[src/rtl/uart_tx_arbiter_pkg.sv]
// Shared definitions for the two-requester UART transmit arbiter:
// FSM encoding, packet cap default and UART frame timing.
package uart_tx_arbiter_pkg;

  localparam int unsigned MAX_PKT_BYTES_DEF   = 16;

  // UART at 9600 baud from a 100 MHz clock.
  localparam int unsigned UART_BIT_PERIOD     = 10416;
  localparam int unsigned UART_BITS_PER_FRAME = 10;
  localparam int unsigned UART_FRAME_CYCLES   = UART_BIT_PERIOD * UART_BITS_PER_FRAME;
  localparam int unsigned MIN_ACCEPT_GAP      = UART_FRAME_CYCLES + 4;

  typedef enum logic [2:0] {
    ST_IDLE      = 3'd0,
    ST_GRANTED   = 3'd1,
    ST_SEND      = 3'd2,
    ST_WAIT_BUSY = 3'd3,
    ST_WAIT_DONE = 3'd4
  } state_e;

  localparam logic [1:0] GRANT_NONE = 2'b00;
  localparam logic [1:0] GRANT_REQ0 = 2'b01;
  localparam logic [1:0] GRANT_REQ1 = 2'b10;

endpackage

[src/rtl/uart_tx_arbiter_rr_pick2.sv]
// Two-way round-robin winner selection: on a tie the requester that was
// not served most recently wins; a lone valid requester always wins.
module rr_pick2
  import uart_tx_arbiter_pkg::*;
(
  input  logic [1:0] valid_i,
  input  logic       last_served_i,
  output logic [1:0] winner_o
);

  always_comb begin
    winner_o = GRANT_NONE;
    unique case (valid_i)
      2'b01:   winner_o = GRANT_REQ0;
      2'b10:   winner_o = GRANT_REQ1;
      2'b11:   winner_o = last_served_i ? GRANT_REQ0 : GRANT_REQ1;
      default: winner_o = GRANT_NONE;
    endcase
  end

endmodule

[src/rtl/uart_tx_arbiter.sv]
// Packet-granular round-robin arbiter feeding one byte at a time to a UART
// transmit controller that sits beside this block at the top level.
module uart_tx_arbiter
  import uart_tx_arbiter_pkg::*;
#(
  parameter int unsigned MAX_PKT_BYTES = MAX_PKT_BYTES_DEF
) (
  input  logic       clk_i,
  input  logic       rstn_i,
  input  logic       req0_valid_i,
  input  logic [7:0] req0_data_i,
  input  logic       req0_last_i,
  output logic       req0_accept_o,
  input  logic       req1_valid_i,
  input  logic [7:0] req1_data_i,
  input  logic       req1_last_i,
  output logic       req1_accept_o,
  output logic       tx_send_o,
  output logic [7:0] tx_data_o,
  input  logic       tx_ready_i,
  output logic [1:0] grant_o,
  output state_e     dbg_state_o
);

  localparam int unsigned CNT_W = $clog2(MAX_PKT_BYTES + 1);
  localparam logic [CNT_W-1:0] CNT_MAX = CNT_W'(MAX_PKT_BYTES);

  state_e           state_q, state_d;
  logic [1:0]       grant_q, grant_d;
  logic [7:0]       tx_data_q, tx_data_d;
  logic             last_flag_q, last_flag_d;
  logic [CNT_W-1:0] cnt_q, cnt_d;
  logic             last_served_q, last_served_d;

  logic [1:0]       winner;
  logic             owner_valid;
  logic [7:0]       owner_data;
  logic             owner_last;
  logic             capture;
  logic             pkt_end;

  rr_pick2 u_pick (
    .valid_i       ({req1_valid_i, req0_valid_i}),
    .last_served_i (last_served_q),
    .winner_o      (winner)
  );

  // Handshake: a requester holds VALID/DATA/LAST stable until it sees its
  // ACCEPT high; the byte is taken on the rising edge that ends that cycle.
  // ACCEPT only rises in GRANTED, for the owner, while the UART reports idle.
  always_comb begin
    owner_valid = (grant_q[0] & req0_valid_i) | (grant_q[1] & req1_valid_i);
    owner_data  = grant_q[1] ? req1_data_i : req0_data_i;
    owner_last  = grant_q[1] ? req1_last_i : req0_last_i;
    capture     = rstn_i && (state_q == ST_GRANTED) && owner_valid && tx_ready_i;
    pkt_end     = last_flag_q || (cnt_q == CNT_MAX);
  end

  always_comb begin
    state_d       = state_q;
    grant_d       = grant_q;
    tx_data_d     = tx_data_q;
    last_flag_d   = last_flag_q;
    cnt_d         = cnt_q;
    last_served_d = last_served_q;
    unique case (state_q)
      ST_IDLE: begin
        if (req0_valid_i || req1_valid_i) begin
          grant_d = winner;
          state_d = ST_GRANTED;
        end
      end
      ST_GRANTED: begin
        if (capture) begin
          tx_data_d   = owner_data;
          last_flag_d = owner_last;
          cnt_d       = cnt_q + 1'b1;
          state_d     = ST_SEND;
        end
      end
      ST_SEND: state_d = ST_WAIT_BUSY;
      ST_WAIT_BUSY: begin
        if (!tx_ready_i) state_d = ST_WAIT_DONE;
      end
      ST_WAIT_DONE: begin
        if (tx_ready_i) begin
          if (pkt_end) begin
            state_d       = ST_IDLE;
            grant_d       = GRANT_NONE;
            cnt_d         = '0;
            last_flag_d   = 1'b0;
            last_served_d = grant_q[1];
          end else begin
            state_d = ST_GRANTED;
          end
        end
      end
      default: state_d = ST_IDLE;
    endcase
  end

  // Last-served starts at requester 1 so requester 0 wins the first tie.
  always_ff @(posedge clk_i) begin
    if (!rstn_i) begin
      state_q       <= ST_IDLE;
      grant_q       <= GRANT_NONE;
      tx_data_q     <= 8'h00;
      last_flag_q   <= 1'b0;
      cnt_q         <= '0;
      last_served_q <= 1'b1;
    end else begin
      state_q       <= state_d;
      grant_q       <= grant_d;
      tx_data_q     <= tx_data_d;
      last_flag_q   <= last_flag_d;
      cnt_q         <= cnt_d;
      last_served_q <= last_served_d;
    end
  end

  always_comb begin
    req0_accept_o = capture & grant_q[0];
    req1_accept_o = capture & grant_q[1];
    tx_send_o     = (state_q == ST_SEND);
    tx_data_o     = tx_data_q;
    grant_o       = grant_q;
    dbg_state_o   = state_q;
  end

endmodule

[config.mk]
export PLATFORM = ihp-sg13g2
export DESIGN_NAME = uart_tx_arbiter
export DESIGN_NICKNAME = d
export VERILOG_FILES = /design/src/rtl/uart_tx_arbiter_pkg.sv /design/src/rtl/uart_tx_arbiter_rr_pick2.sv /design/src/rtl/uart_tx_arbiter.sv
export SDC_FILE = /design/constraint.sdc
export NUM_CORES = 1
export LEC_CHECK = 0
export BUFFER_PORTS_ARGS = -buffer_cell sg13g2_buf_2
export CAP_MARGIN = 20
export CORE_UTILIZATION = 48
export CTS_CLUSTER_DIAMETER = 40
export DETAILED_ROUTE_END_ITERATION = 10
export PLACE_DENSITY = 0.77
export SYNTH_ARGS = -nofsm -noshare
export SYNTH_HDL_FRONTEND = slang
export SYNTH_SLANG_ARGS = --single-unit
[constraint.sdc]
create_clock -name clk_i -period 1.3 [get_ports clk_i]
set_input_delay 0.26 -clock clk_i [delete_from_list [all_inputs] [get_ports clk_i]]
set_output_delay 0.26 -clock clk_i [all_outputs]
set_load 0.03 [all_outputs]
==> run_results.csv, run 1 <==
group,metric,value,unit
status,outcome,"finished clean",
timing,post-route-period-util,0.944,
drt,drtAntennaViolNets,0,
power,comb_power_share,0.129,
drt,drt_iter0_drc,63,
placed_design,dp_hpwl,3680,um
worst_hold_path,min_from,"req0_valid_i",
cts,cts-htree-levels,2,
floorplanning,die_x,105,um
logic_synthesis,syn-cell-area,0.00234,mm2
drt,wire_per_inst,21.0,um
floorplanning,num_rows,18,
timing,slew_headroom,0.901,
timing,hold_slack,0.261,ns
placed_design,placed_area,0.00279,mm2
finish,drive_above_1_share,0.311,
power,swShare,0.193,
finish,final_cell_mix,"buf_2, buf_1, tiehi",
drt,routed_wl,4740,um
finish,nets,247,
setup_path,rrSetupSlack,0.12,ns
logic_synthesis,yosys-top-cells-area,"dfrbpq_1, and2_1, nor3_2",
power,peakVddDrop,3640,uV
logic_synthesis,syn_avg_cell_area,15.7,um2
cts,clock-sinks,20,
global_routing,gr-usage-metal3,0.0865,
floorplanning,core_area,0.00470,mm2
setup_path,worst_setup_path_end_kind,"primary output",
drt,wl_metal3,1830,um
drt,metal4_length,357,um
global_routing,grt_max_degree,9,
floorplanning,start_util,0.497,
power,power_switching,0.245,mW
logic_synthesis,synthCells,149,
drt,first_pass_iters,4,
global_routing,grt_antenna_before_repair,0,
drt,vias,1243,
drt,remaining_drc_errors,0,
cts,cts_buffers,5,
cts,clkTransAtPathRegs,0.07,ns
drt,viasPerCell,5.52,
setup_path,worstPathRequired,1.04,ns
logic_synthesis,yosys.area.top_type_share,0.419,
logic_synthesis,synth-seq-area-share,0.419,
global_routing,grt_pass1_wl,7570,um
power,p_leak,125,nW
setup_path,ff2ff_path_depth,7,
setup_path,crit_type,"register to primary output",
floorplanning,die_h,105,um
cts,cts_tree,"built",
worst_hold_path,hp-class,"primary input to register",
setup_path,max_stage_delay,0.21,ns
cts,cts_hold_buf,0,
timing,rsz0062_at_grt,"yes",
timing,worstMarginPinSlew,0.249,ns
setup_path,crit_buf_inv,1,
flow_run,maxCapViolations,0,
setup_path,cp_cell_sequence,"nand2b_2, nor4_2, and2_2, buf_8",
logic_synthesis,yosys_warnings,1,
setup_path,crit_arrival,0.97,ns
cts,cts_root_buffer,"buf_2",
power,internal_power,1.02,mW
logic_synthesis,synth_cell_types,29,
setup_path,rr_endpoint,"tx_data_o[0]",
finish,mostFrequentLayoutCell,"buf_2",
power,power_frac_seq,0.683,
finish,antenna_cells,0,
global_routing,grt_use_metal2,0.175,
logic_synthesis,yosysTopAreaCell,"dfrbpq_1",
timing,report.final.hold_viol_count,0,
global_routing,grt_use_total,0.0628,
setup_path,r2r_start,"dbg_state_o[2]",
logic_synthesis,ys_seq_elements,20,
power,p_per_area,431,mW/mm2
worst_hold_path,hold-path-cell-count,3,
timing,skew,0.0130,ns
floorplanning,tap_cells,0,
setup_path,crit_cells,4,
global_routing,overflow,0,
finish,areaGrowthSynthToFinish,26.0,%
setup_path,cp_max_fo,4,
setup_path,start_kind,"register",
worst_hold_path,whs_endpoint,"grant_o[0]",
setup_path,cp_top_family,"simple AND/OR/NAND/NOR gates",
cts,clockBufferDepth,2,
floorplanning,pin_count,39,
power,clockPowerShare,0.187,
setup_path,slowest_stage,"dfrbpq_2",
timing,slew_viol_final,0,
logic_synthesis,ys.flop_type,"dfrbpq_1",
global_routing,grtUsagemetal4,0.00224,
global_routing,grt_pass1_vias,1204,
placed_design,port_buffers,38,
drt,wl_metal2,2550,um
timing,max_freq,815,MHz
floorplanning,dieArea,0.0110,mm2
placed_design,gp_congestion,0.530,
cts,worstSkewPairLatency,0.20,ns
timing,drv_fanout,0,
global_routing,top_usage_layer,"Metal2",
timing,period_minus_slack,1.23,ns
finish,stdcell_area,0.00294,mm2
timing,final-setup-viol-count,0,
## layer usage
layer   share of wire  up-vias
Metal1              -      656
Metal3           0.39       67
Metal5              0        -
Metal4          0.075        0
Metal2           0.54      520
## through the flow
stage | TNS (ns) | setup slack, ns | utilization | instances | total power, mW
5_1_grt | -0.0235 | -0.0164 | 0.626 | 225 | 1.32
6_report | 0 | 0.0728 | 0.626 | 225 | 1.27
3_3_place_gp | 0 | 0.0875 | 0.594 | 210 | 1.04
2_1_floorplan | -0.00699 | -0.00350 | - | 168 | 0.980
3_5_place_dp | 0 | 0.0650 | 0.594 | 210 | 1.04
4_1_cts | 0 | 0.00160 | 0.608 | 218 | 1.27
## power groups by stage
stage | clock network, mW | registers (mW) | logic [mW]
6_report | 0.238 | 0.867 | 0.164
5_1_grt | 0.275 | 0.866 | 0.183
4_1_cts | 0.248 | 0.868 | 0.156
3_5_place_dp | 0 | 0.884 | 0.156
3_3_place_gp | 0 | 0.883 | 0.153
2_1_floorplan | 0 | 0.893 | 0.0871
## sequential cells by signal (all words and copies together) (netlist names)
name           cells
tx_data_o          8
cnt_q              5
last_served_q      1
grant_o            2
dbg_state_o        3
last_flag_q        1
## logic make-up after synthesis
| logic type | Yosys count | synth area share |
|---|---|---|
| simple gates | 84 | 0.366 |
| flops | 20 | 0.419 |
| mux | 3 | 0.0233 |
| compound gates | 29 | 0.123 |
| other cells | 1 | 0.00311 |
| buf+inv | 12 | 0.0644 |
## layout make-up
type / count / area (um2)
fill: 257 / 1760
multi-input combinational: 116 / 1210
sequential: 20 / 989
timing repair buffer: 57 / 513
tie: 20 / 145
clock buffer: 8 / 67.1
inverter: 4 / 21.8
## worst reg2reg max path, stage delays in order (launching register included)
cell	delay (ns)
dfrbpq_2	0.21
nand2b_2	0.12
nor4_2	0.19
buf_1	0.11
buf_1	0.11
buf_2	0.16
and2_1	0.12
nor3_2	0.03
## cell usage after synthesis (3+ instances only)
| library cell | instances |
|---|---|
| nor2_1 | 10 |
| nand2_1 | 6 |
| nor3_1 | 5 |
| a22oi_1 | 6 |
| nor2_2 | 8 |
| dfrbpq_1 | 20 |
| nor2b_1 | 11 |
| o21ai_1 | 10 |
| buf_1 | 5 |
| nand3b_1 | 5 |
| nor3_2 | 8 |
| inv_1 | 4 |
| mux2_1 | 3 |
| a21oi_1 | 10 |
| nand2b_1 | 6 |
| and2_1 | 15 |
## worst max path at each step
stage,start,end,slack (ns)
floorplan,dbg_state_o[2],req0_accept_o,-0.003
global placement,tx_ready_i,last_served_q,0.09
detailed placement,tx_ready_i,last_served_q,0.07
CTS,grant_o[1],req0_accept_o,0.002
global route,dbg_state_o[2],req0_accept_o,-0.02
finish,dbg_state_o[2],req0_accept_o,0.07
## timing repair
item | 4_1_cts | 5_1_grt
endpoints found under the setup margin | 2 | 2
gates resized for setup | 0 | 5
setup buffers | 0 | 7
pin swaps | 1 | 3
Note: power is estimated with default switching activity, not from simulation.
==> run 2, diff against run 1 <==
Settings changed: CTS_CLUSTER_SIZE set to 7, GPL_TIMING_DRIVEN set to 0, SLEW_MARGIN set to 20.
==> run 2 against run 1 <==
Compared with the run above:
- non-clock buffer count grew 12
- flip-flop and latch count did not move
- the flow now finishes with violations (negative setup slack)
- largest cell class unchanged
- global-route usage rose by 0.73 points
- clock power hardly changed
- cell count increased by 5.3%
- critical path depth is 2 higher
- first-iteration DRC count increased by 48%
- routed wire length increased by 12%
==> run_results.csv, run 2 (synthesized netlist as in run 1, its figures left out) <==
group,metric,value,unit
status,outcome,"finished, violations left",
status,violations,"negative setup slack",
cts,cts-htree-levels,2,
drt,drtAntennaViolNets,0,
timing,final-setup-viol-count,2,
setup_path,crit_arrival,1.15,ns
timing,setup_ws,-0.115,ns
global_routing,grt_pass1_wl,8130,um
drt,first_pass_iters,4,
floorplanning,core_area,0.00470,mm2
floorplanning,die_x,105,um
placed_design,dp_hpwl,4010,um
setup_path,crit_buf_inv,3,
cts,cts_hold_buf,0,
setup_path,start_kind,"register",
cts,cts_tree,"built",
worst_hold_path,hold-path-cell-count,2,
setup_path,worstPathRequired,1.04,ns
global_routing,grt_pass1_vias,1261,
setup_path,crit_type,"register to primary output",
cts,cts_root_buffer,"buf_2",
timing,rsz0062_at_grt,"yes",
setup_path,crit_cells,6,
timing,skew,0.00833,ns
timing,report.final.hold_viol_count,0,
setup_path,slowest_stage,"dfrbpq_2",
cts,cts_buffers,5,
cts,clock-sinks,20,
placed_design,dp_cells,214,
finish,mostFrequentLayoutCell,"buf_2",
flow_run,maxCapViolations,0,
setup_path,cp_max_fo,5,
floorplanning,start_util,0.497,
drt,viasPerCell,5.50,
setup_path,rrSetupSlack,0.01,ns
floorplanning,num_rows,18,
finish,final_cell_mix,"buf_2, buf_1, tiehi",
drt,wire_per_inst,22.5,um
setup_path,rr_endpoint,"cnt_q[2]",
timing,drv_fanout,0,
power,peakVddDrop,3860,uV
timing,slew_viol_final,0,
worst_hold_path,whs_endpoint,"dbg_state_o[2]",
global_routing,grt_max_degree,9,
worst_hold_path,hp-class,"primary input to register",
drt,vias,1304,
setup_path,cp_cell_sequence,"a22oi_1, nor4_2, buf_4, buf_8, and2_2, buf_8",
floorplanning,pin_count,39,
timing,slew_headroom,0.899,
worst_hold_path,min_from,"tx_ready_i",
finish,nets,259,
setup_path,r2r_start,"grant_o[0]",
setup_path,max_stage_delay,0.22,ns
finish,utilization,0.655,
power,p_leak,119,nW
finish,areaGrowthSynthToFinish,31.9,%
setup_path,worst_setup_path_end_kind,"primary output",
cts,clockBufferDepth,2,
floorplanning,dieArea,0.0110,mm2
finish,drive_above_1_share,0.321,
global_routing,overflow,0,
floorplanning,tap_cells,0,
setup_path,ff2ff_path_depth,8,
finish,nFillCells,249,
timing,max_freq,707,MHz
floorplanning,die_h,105,um
finish,final_cells,237,
setup_path,crit_top_cell,"buf_8",
placed_design,gp_congestion,0.527,
placed_design,port_buffers,38,
timing,post-route-period-util,1.09,
global_routing,grt_use_total,0.0701,
timing,period_minus_slack,1.41,ns
global_routing,grt_antenna_before_repair,0,
drt,remaining_drc_errors,0,
finish,antenna_cells,0,
drt,routed_wl,5330,um
cts,clkTransAtPathRegs,0.06,ns
finish,largest_reg_flops,8,
cts,worstSkewPairLatency,0.21,ns
drt,drt_iter0_drc,93,
timing,worstMarginPinSlew,0.254,ns
setup_path,cp_top_family,"simple AND/OR/NAND/NOR gates",
power,p_per_area,417,mW/mm2
==> run 2: changes by cell type in the layout (fill, tap and decap cells not counted), sizes merged <==
| cell | previous run | this run |
|---|---|---|
| buf | 65 | 77 |
==> run 2: through the flow <==
step	hold slack, ns	TNS [ns]	power, mW	setup WS, ns	area [um2]
final	0.241	-0.228	1.28	-0.115	3080
after detailed placement	0.307	-4.52	1.04	-0.541	2890
after global routing	0.223	-0.696	1.33	-0.188	3080
after global placement	0.303	-1.69	1.03	-0.314	2830
after floorplan	0.299	-0.00699	0.980	-0.00350	2490
after CTS	0.222	-0.914	1.28	-0.184	3080
==> run 2: repair_timing <==
item | in CTS | in global routing
setup buffers | 10 | 8
pin swaps | 1 | 3
endpoints found under the setup margin | 15 | 12
gates resized for setup | 14 | 5
==> run 2: how the worst max path moves through the flow <==
stage | from | slack (ns) | to
4_1_cts | dbg_state_o[2] | -0.18 | req1_accept_o
3_3_place_gp | req0_valid_i | -0.31 | req1_accept_o
3_5_place_dp | dbg_state_o[2] | -0.54 | req1_accept_o
5_1_grt | grant_o[0] | -0.19 | req1_accept_o
6_report | grant_o[0] | -0.11 | req1_accept_o
2_1_floorplan | dbg_state_o[2] | -0.003 | req0_accept_o
==> run 2: area by class of cell <==
cell class / count / area [um2] / area share
inverter: 4 / 23.6 / 0.00765
multi-input combinational: 116 / 1210 / 0.392
sequential: 20 / 989 / 0.321
buffer: 7 / 83.5 / 0.0271
clock buffer: 8 / 67.1 / 0.0218
tie: 20 / 145 / 0.0471
timing repair buffer: 62 / 566 / 0.184
==> run 2: routing by layer <==
metal,track usage,routed length (um),vias to the layer above
Metal5,0,0,-
Metal3,0.0945,2100,47
Metal1,-,-,683
Metal2,0.200,3030,574
Metal4,0,194,0
==> run 2: report_power, final <==
part	total (mW)	internal (mW)	switching, mW
logic	0.178	0.0773	0.101
registers	0.866	0.851	0.0152
clock network	0.240	0.102	0.138
==> run 3, diff against run 2 <==
Settings changed: MAX_ROUTING_LAYER set to Metal4, RECOVER_POWER set to 50.
==> run 3 against run 2 <==
Compared with the run above:
- largest power group unchanged
- routed wire length down 0.92%
- total power is 0.13% lower
- count of clock-buffer cells in the layout did not move
- clock power hardly changed
- the flow still finishes with violations (negative setup slack)
- cell count shrank 0.42%
- critical endpoint unchanged
==> run_results.csv, run 3 (synthesized netlist as in run 1, its figures left out) <==
group,metric,value,unit
timing,period_minus_slack,1.41,ns
timing,drv_fanout,0,
placed_design,gp_congestion,0.657,
timing,final-setup-viol-count,2,
drt,first_pass_iters,4,
setup_path,worst_setup_path_end_kind,"primary output",
flow_run,maxCapViolations,0,
finish,drive_above_1_share,0.322,
timing,skew,0.00569,ns
drt,drt_iter0_drc,115,
setup_path,max_stage_delay,0.21,ns
timing,worstMarginPinSlew,0.256,ns
timing,max_freq,710,MHz
global_routing,grt_use_total,0.0980,
status,outcome,"finished, violations left",
cts,worstSkewPairLatency,0.21,ns
setup_path,slowest_stage,"dfrbpq_2",
drt,drtAntennaViolNets,0,
floorplanning,num_rows,18,
setup_path,crit_type,"register to primary output",
floorplanning,pin_count,39,
timing,fin_setup_tns,-0.213,ns
floorplanning,die_h,105,um
placed_design,port_buffers,38,
finish,largest_reg_flops,8,
timing,setup_ws,-0.108,ns
power,p_per_area,417,mW/mm2
cts,clockBufferDepth,2,
finish,areaGrowthSynthToFinish,31.6,%
floorplanning,tap_cells,0,
setup_path,start_kind,"register",
drt,routed_wl,5280,um
drt,vias,1293,
cts,cts_root_buffer,"buf_2",
cts,cts-htree-levels,2,
global_routing,grt_max_degree,9,
finish,mostFrequentLayoutCell,"buf_2",
floorplanning,start_util,0.497,
floorplanning,core_area,0.00470,mm2
setup_path,cp_cell_sequence,"a22oi_1, nor4_2, buf_4, buf_8, and2_2, buf_8",
cts,cts_hold_buf,0,
global_routing,grt_pass1_wl,8150,um
timing,post-route-period-util,1.08,
finish,nFillCells,250,
drt,wire_per_inst,22.4,um
drt,remaining_drc_errors,0,
worst_hold_path,min_from,"tx_ready_i",
placed_design,dp_hpwl,4010,um
finish,stdcell_area,0.00308,mm2
worst_hold_path,hp-class,"primary input to register",
cts,clock-sinks,20,
global_routing,grt_antenna_before_repair,0,
cts,cts_tree,"built",
setup_path,crit_arrival,1.15,ns
placed_design,placed_area,0.00289,mm2
setup_path,crit_start,"grant_o[0]",
cts,clkTransAtPathRegs,0.06,ns
timing,slew_headroom,0.898,
power,p_leak,119,nW
floorplanning,dieArea,0.0110,mm2
setup_path,r2r_start,"grant_o[0]",
global_routing,overflow,0,
drt,viasPerCell,5.48,
status,violations,"negative setup slack",
setup_path,worstPathRequired,1.04,ns
finish,antenna_cells,0,
global_routing,grt_pass1_vias,1264,
timing,report.final.hold_viol_count,0,
floorplanning,die_x,105,um
power,peakVddDrop,3890,uV
setup_path,cp_max_fo,5,
finish,nets,258,
finish,final_cell_mix,"buf_2, buf_1, tiehi",
setup_path,crit_top_cell,"buf_8",
timing,slew_viol_final,0,
cts,cts_buffers,5,
power,report.power.total,1.28,mW
timing,rsz0062_at_grt,"yes",
run 3: cell types whose count changed in the layout (fill, tap and decap cells not counted), sizes merged:
cell,previous run,this run
buf,77,76
run 3: layout make-up:
cell class | instances | area, um2 | area share
Buffer | 7 | 83.5 | 0.0271
Clock buffer | 8 | 67.1 | 0.0218
Inverter | 4 | 23.6 | 0.00767
Multi-Input combinational cell | 116 | 1210 | 0.393
Sequential cell | 20 | 989 | 0.322
Tie cell | 20 | 145 | 0.0472
Timing Repair Buffer | 61 | 559 | 0.182
run 3: what timing repair did:
action / CTS / global route
pin swaps: 1 / 3
resized for setup: 14 / 5
endpoints found under the setup margin: 15 / 12
setup buffers: 10 / 7
run 3: worst max-delay path: cells and delay by family, from the launching register on:
family | cells | cell delay, ns
flops | 1 | 0.21
simple gates | 2 | 0.31
compound gates | 1 | 0.12
buf+inv | 3 | 0.30
run 3: routing by layer:
metal | vias up | routed length [um] | track usage
Metal1 | 681 | - | -
Metal2 | 580 | 3040 | 0.201
Metal3 | 32 | 2080 | 0.0945
Metal4 | 0 | 149 | 0
Metal5 | - | 0 | -
run 3: worst paths after layout:
check / to / slack [ns] / depth (start not counted)
worst min-delay path: dbg_state_o[2] / 0.24 / 2
worst max-delay path: req1_accept_o / -0.11 / 6
worst max register to register: cnt_q[2] / 0.03 / 8
worst min register to register: tx_data_o[7] / 0.33 / 2
run 3: stage by stage:
step | hold slack (ns) | cells | setup slack, ns | utilization
after floorplan | 0.299 | 168 | -0.00350 | -
after global placement | 0.303 | 206 | -0.314 | 0.602
after detailed placement | 0.307 | 214 | -0.541 | 0.615
after CTS | 0.222 | 231 | -0.184 | 0.654
after global routing | 0.220 | 236 | -0.183 | 0.654
final | 0.238 | 236 | -0.108 | 0.654
run 3: power breakdown:
| part | internal, mW | switching (mW) |
|---|---|---|
| logic | 0.0768 | 0.101 |
| registers | 0.851 | 0.0152 |
| clock network | 0.102 | 0.137 |
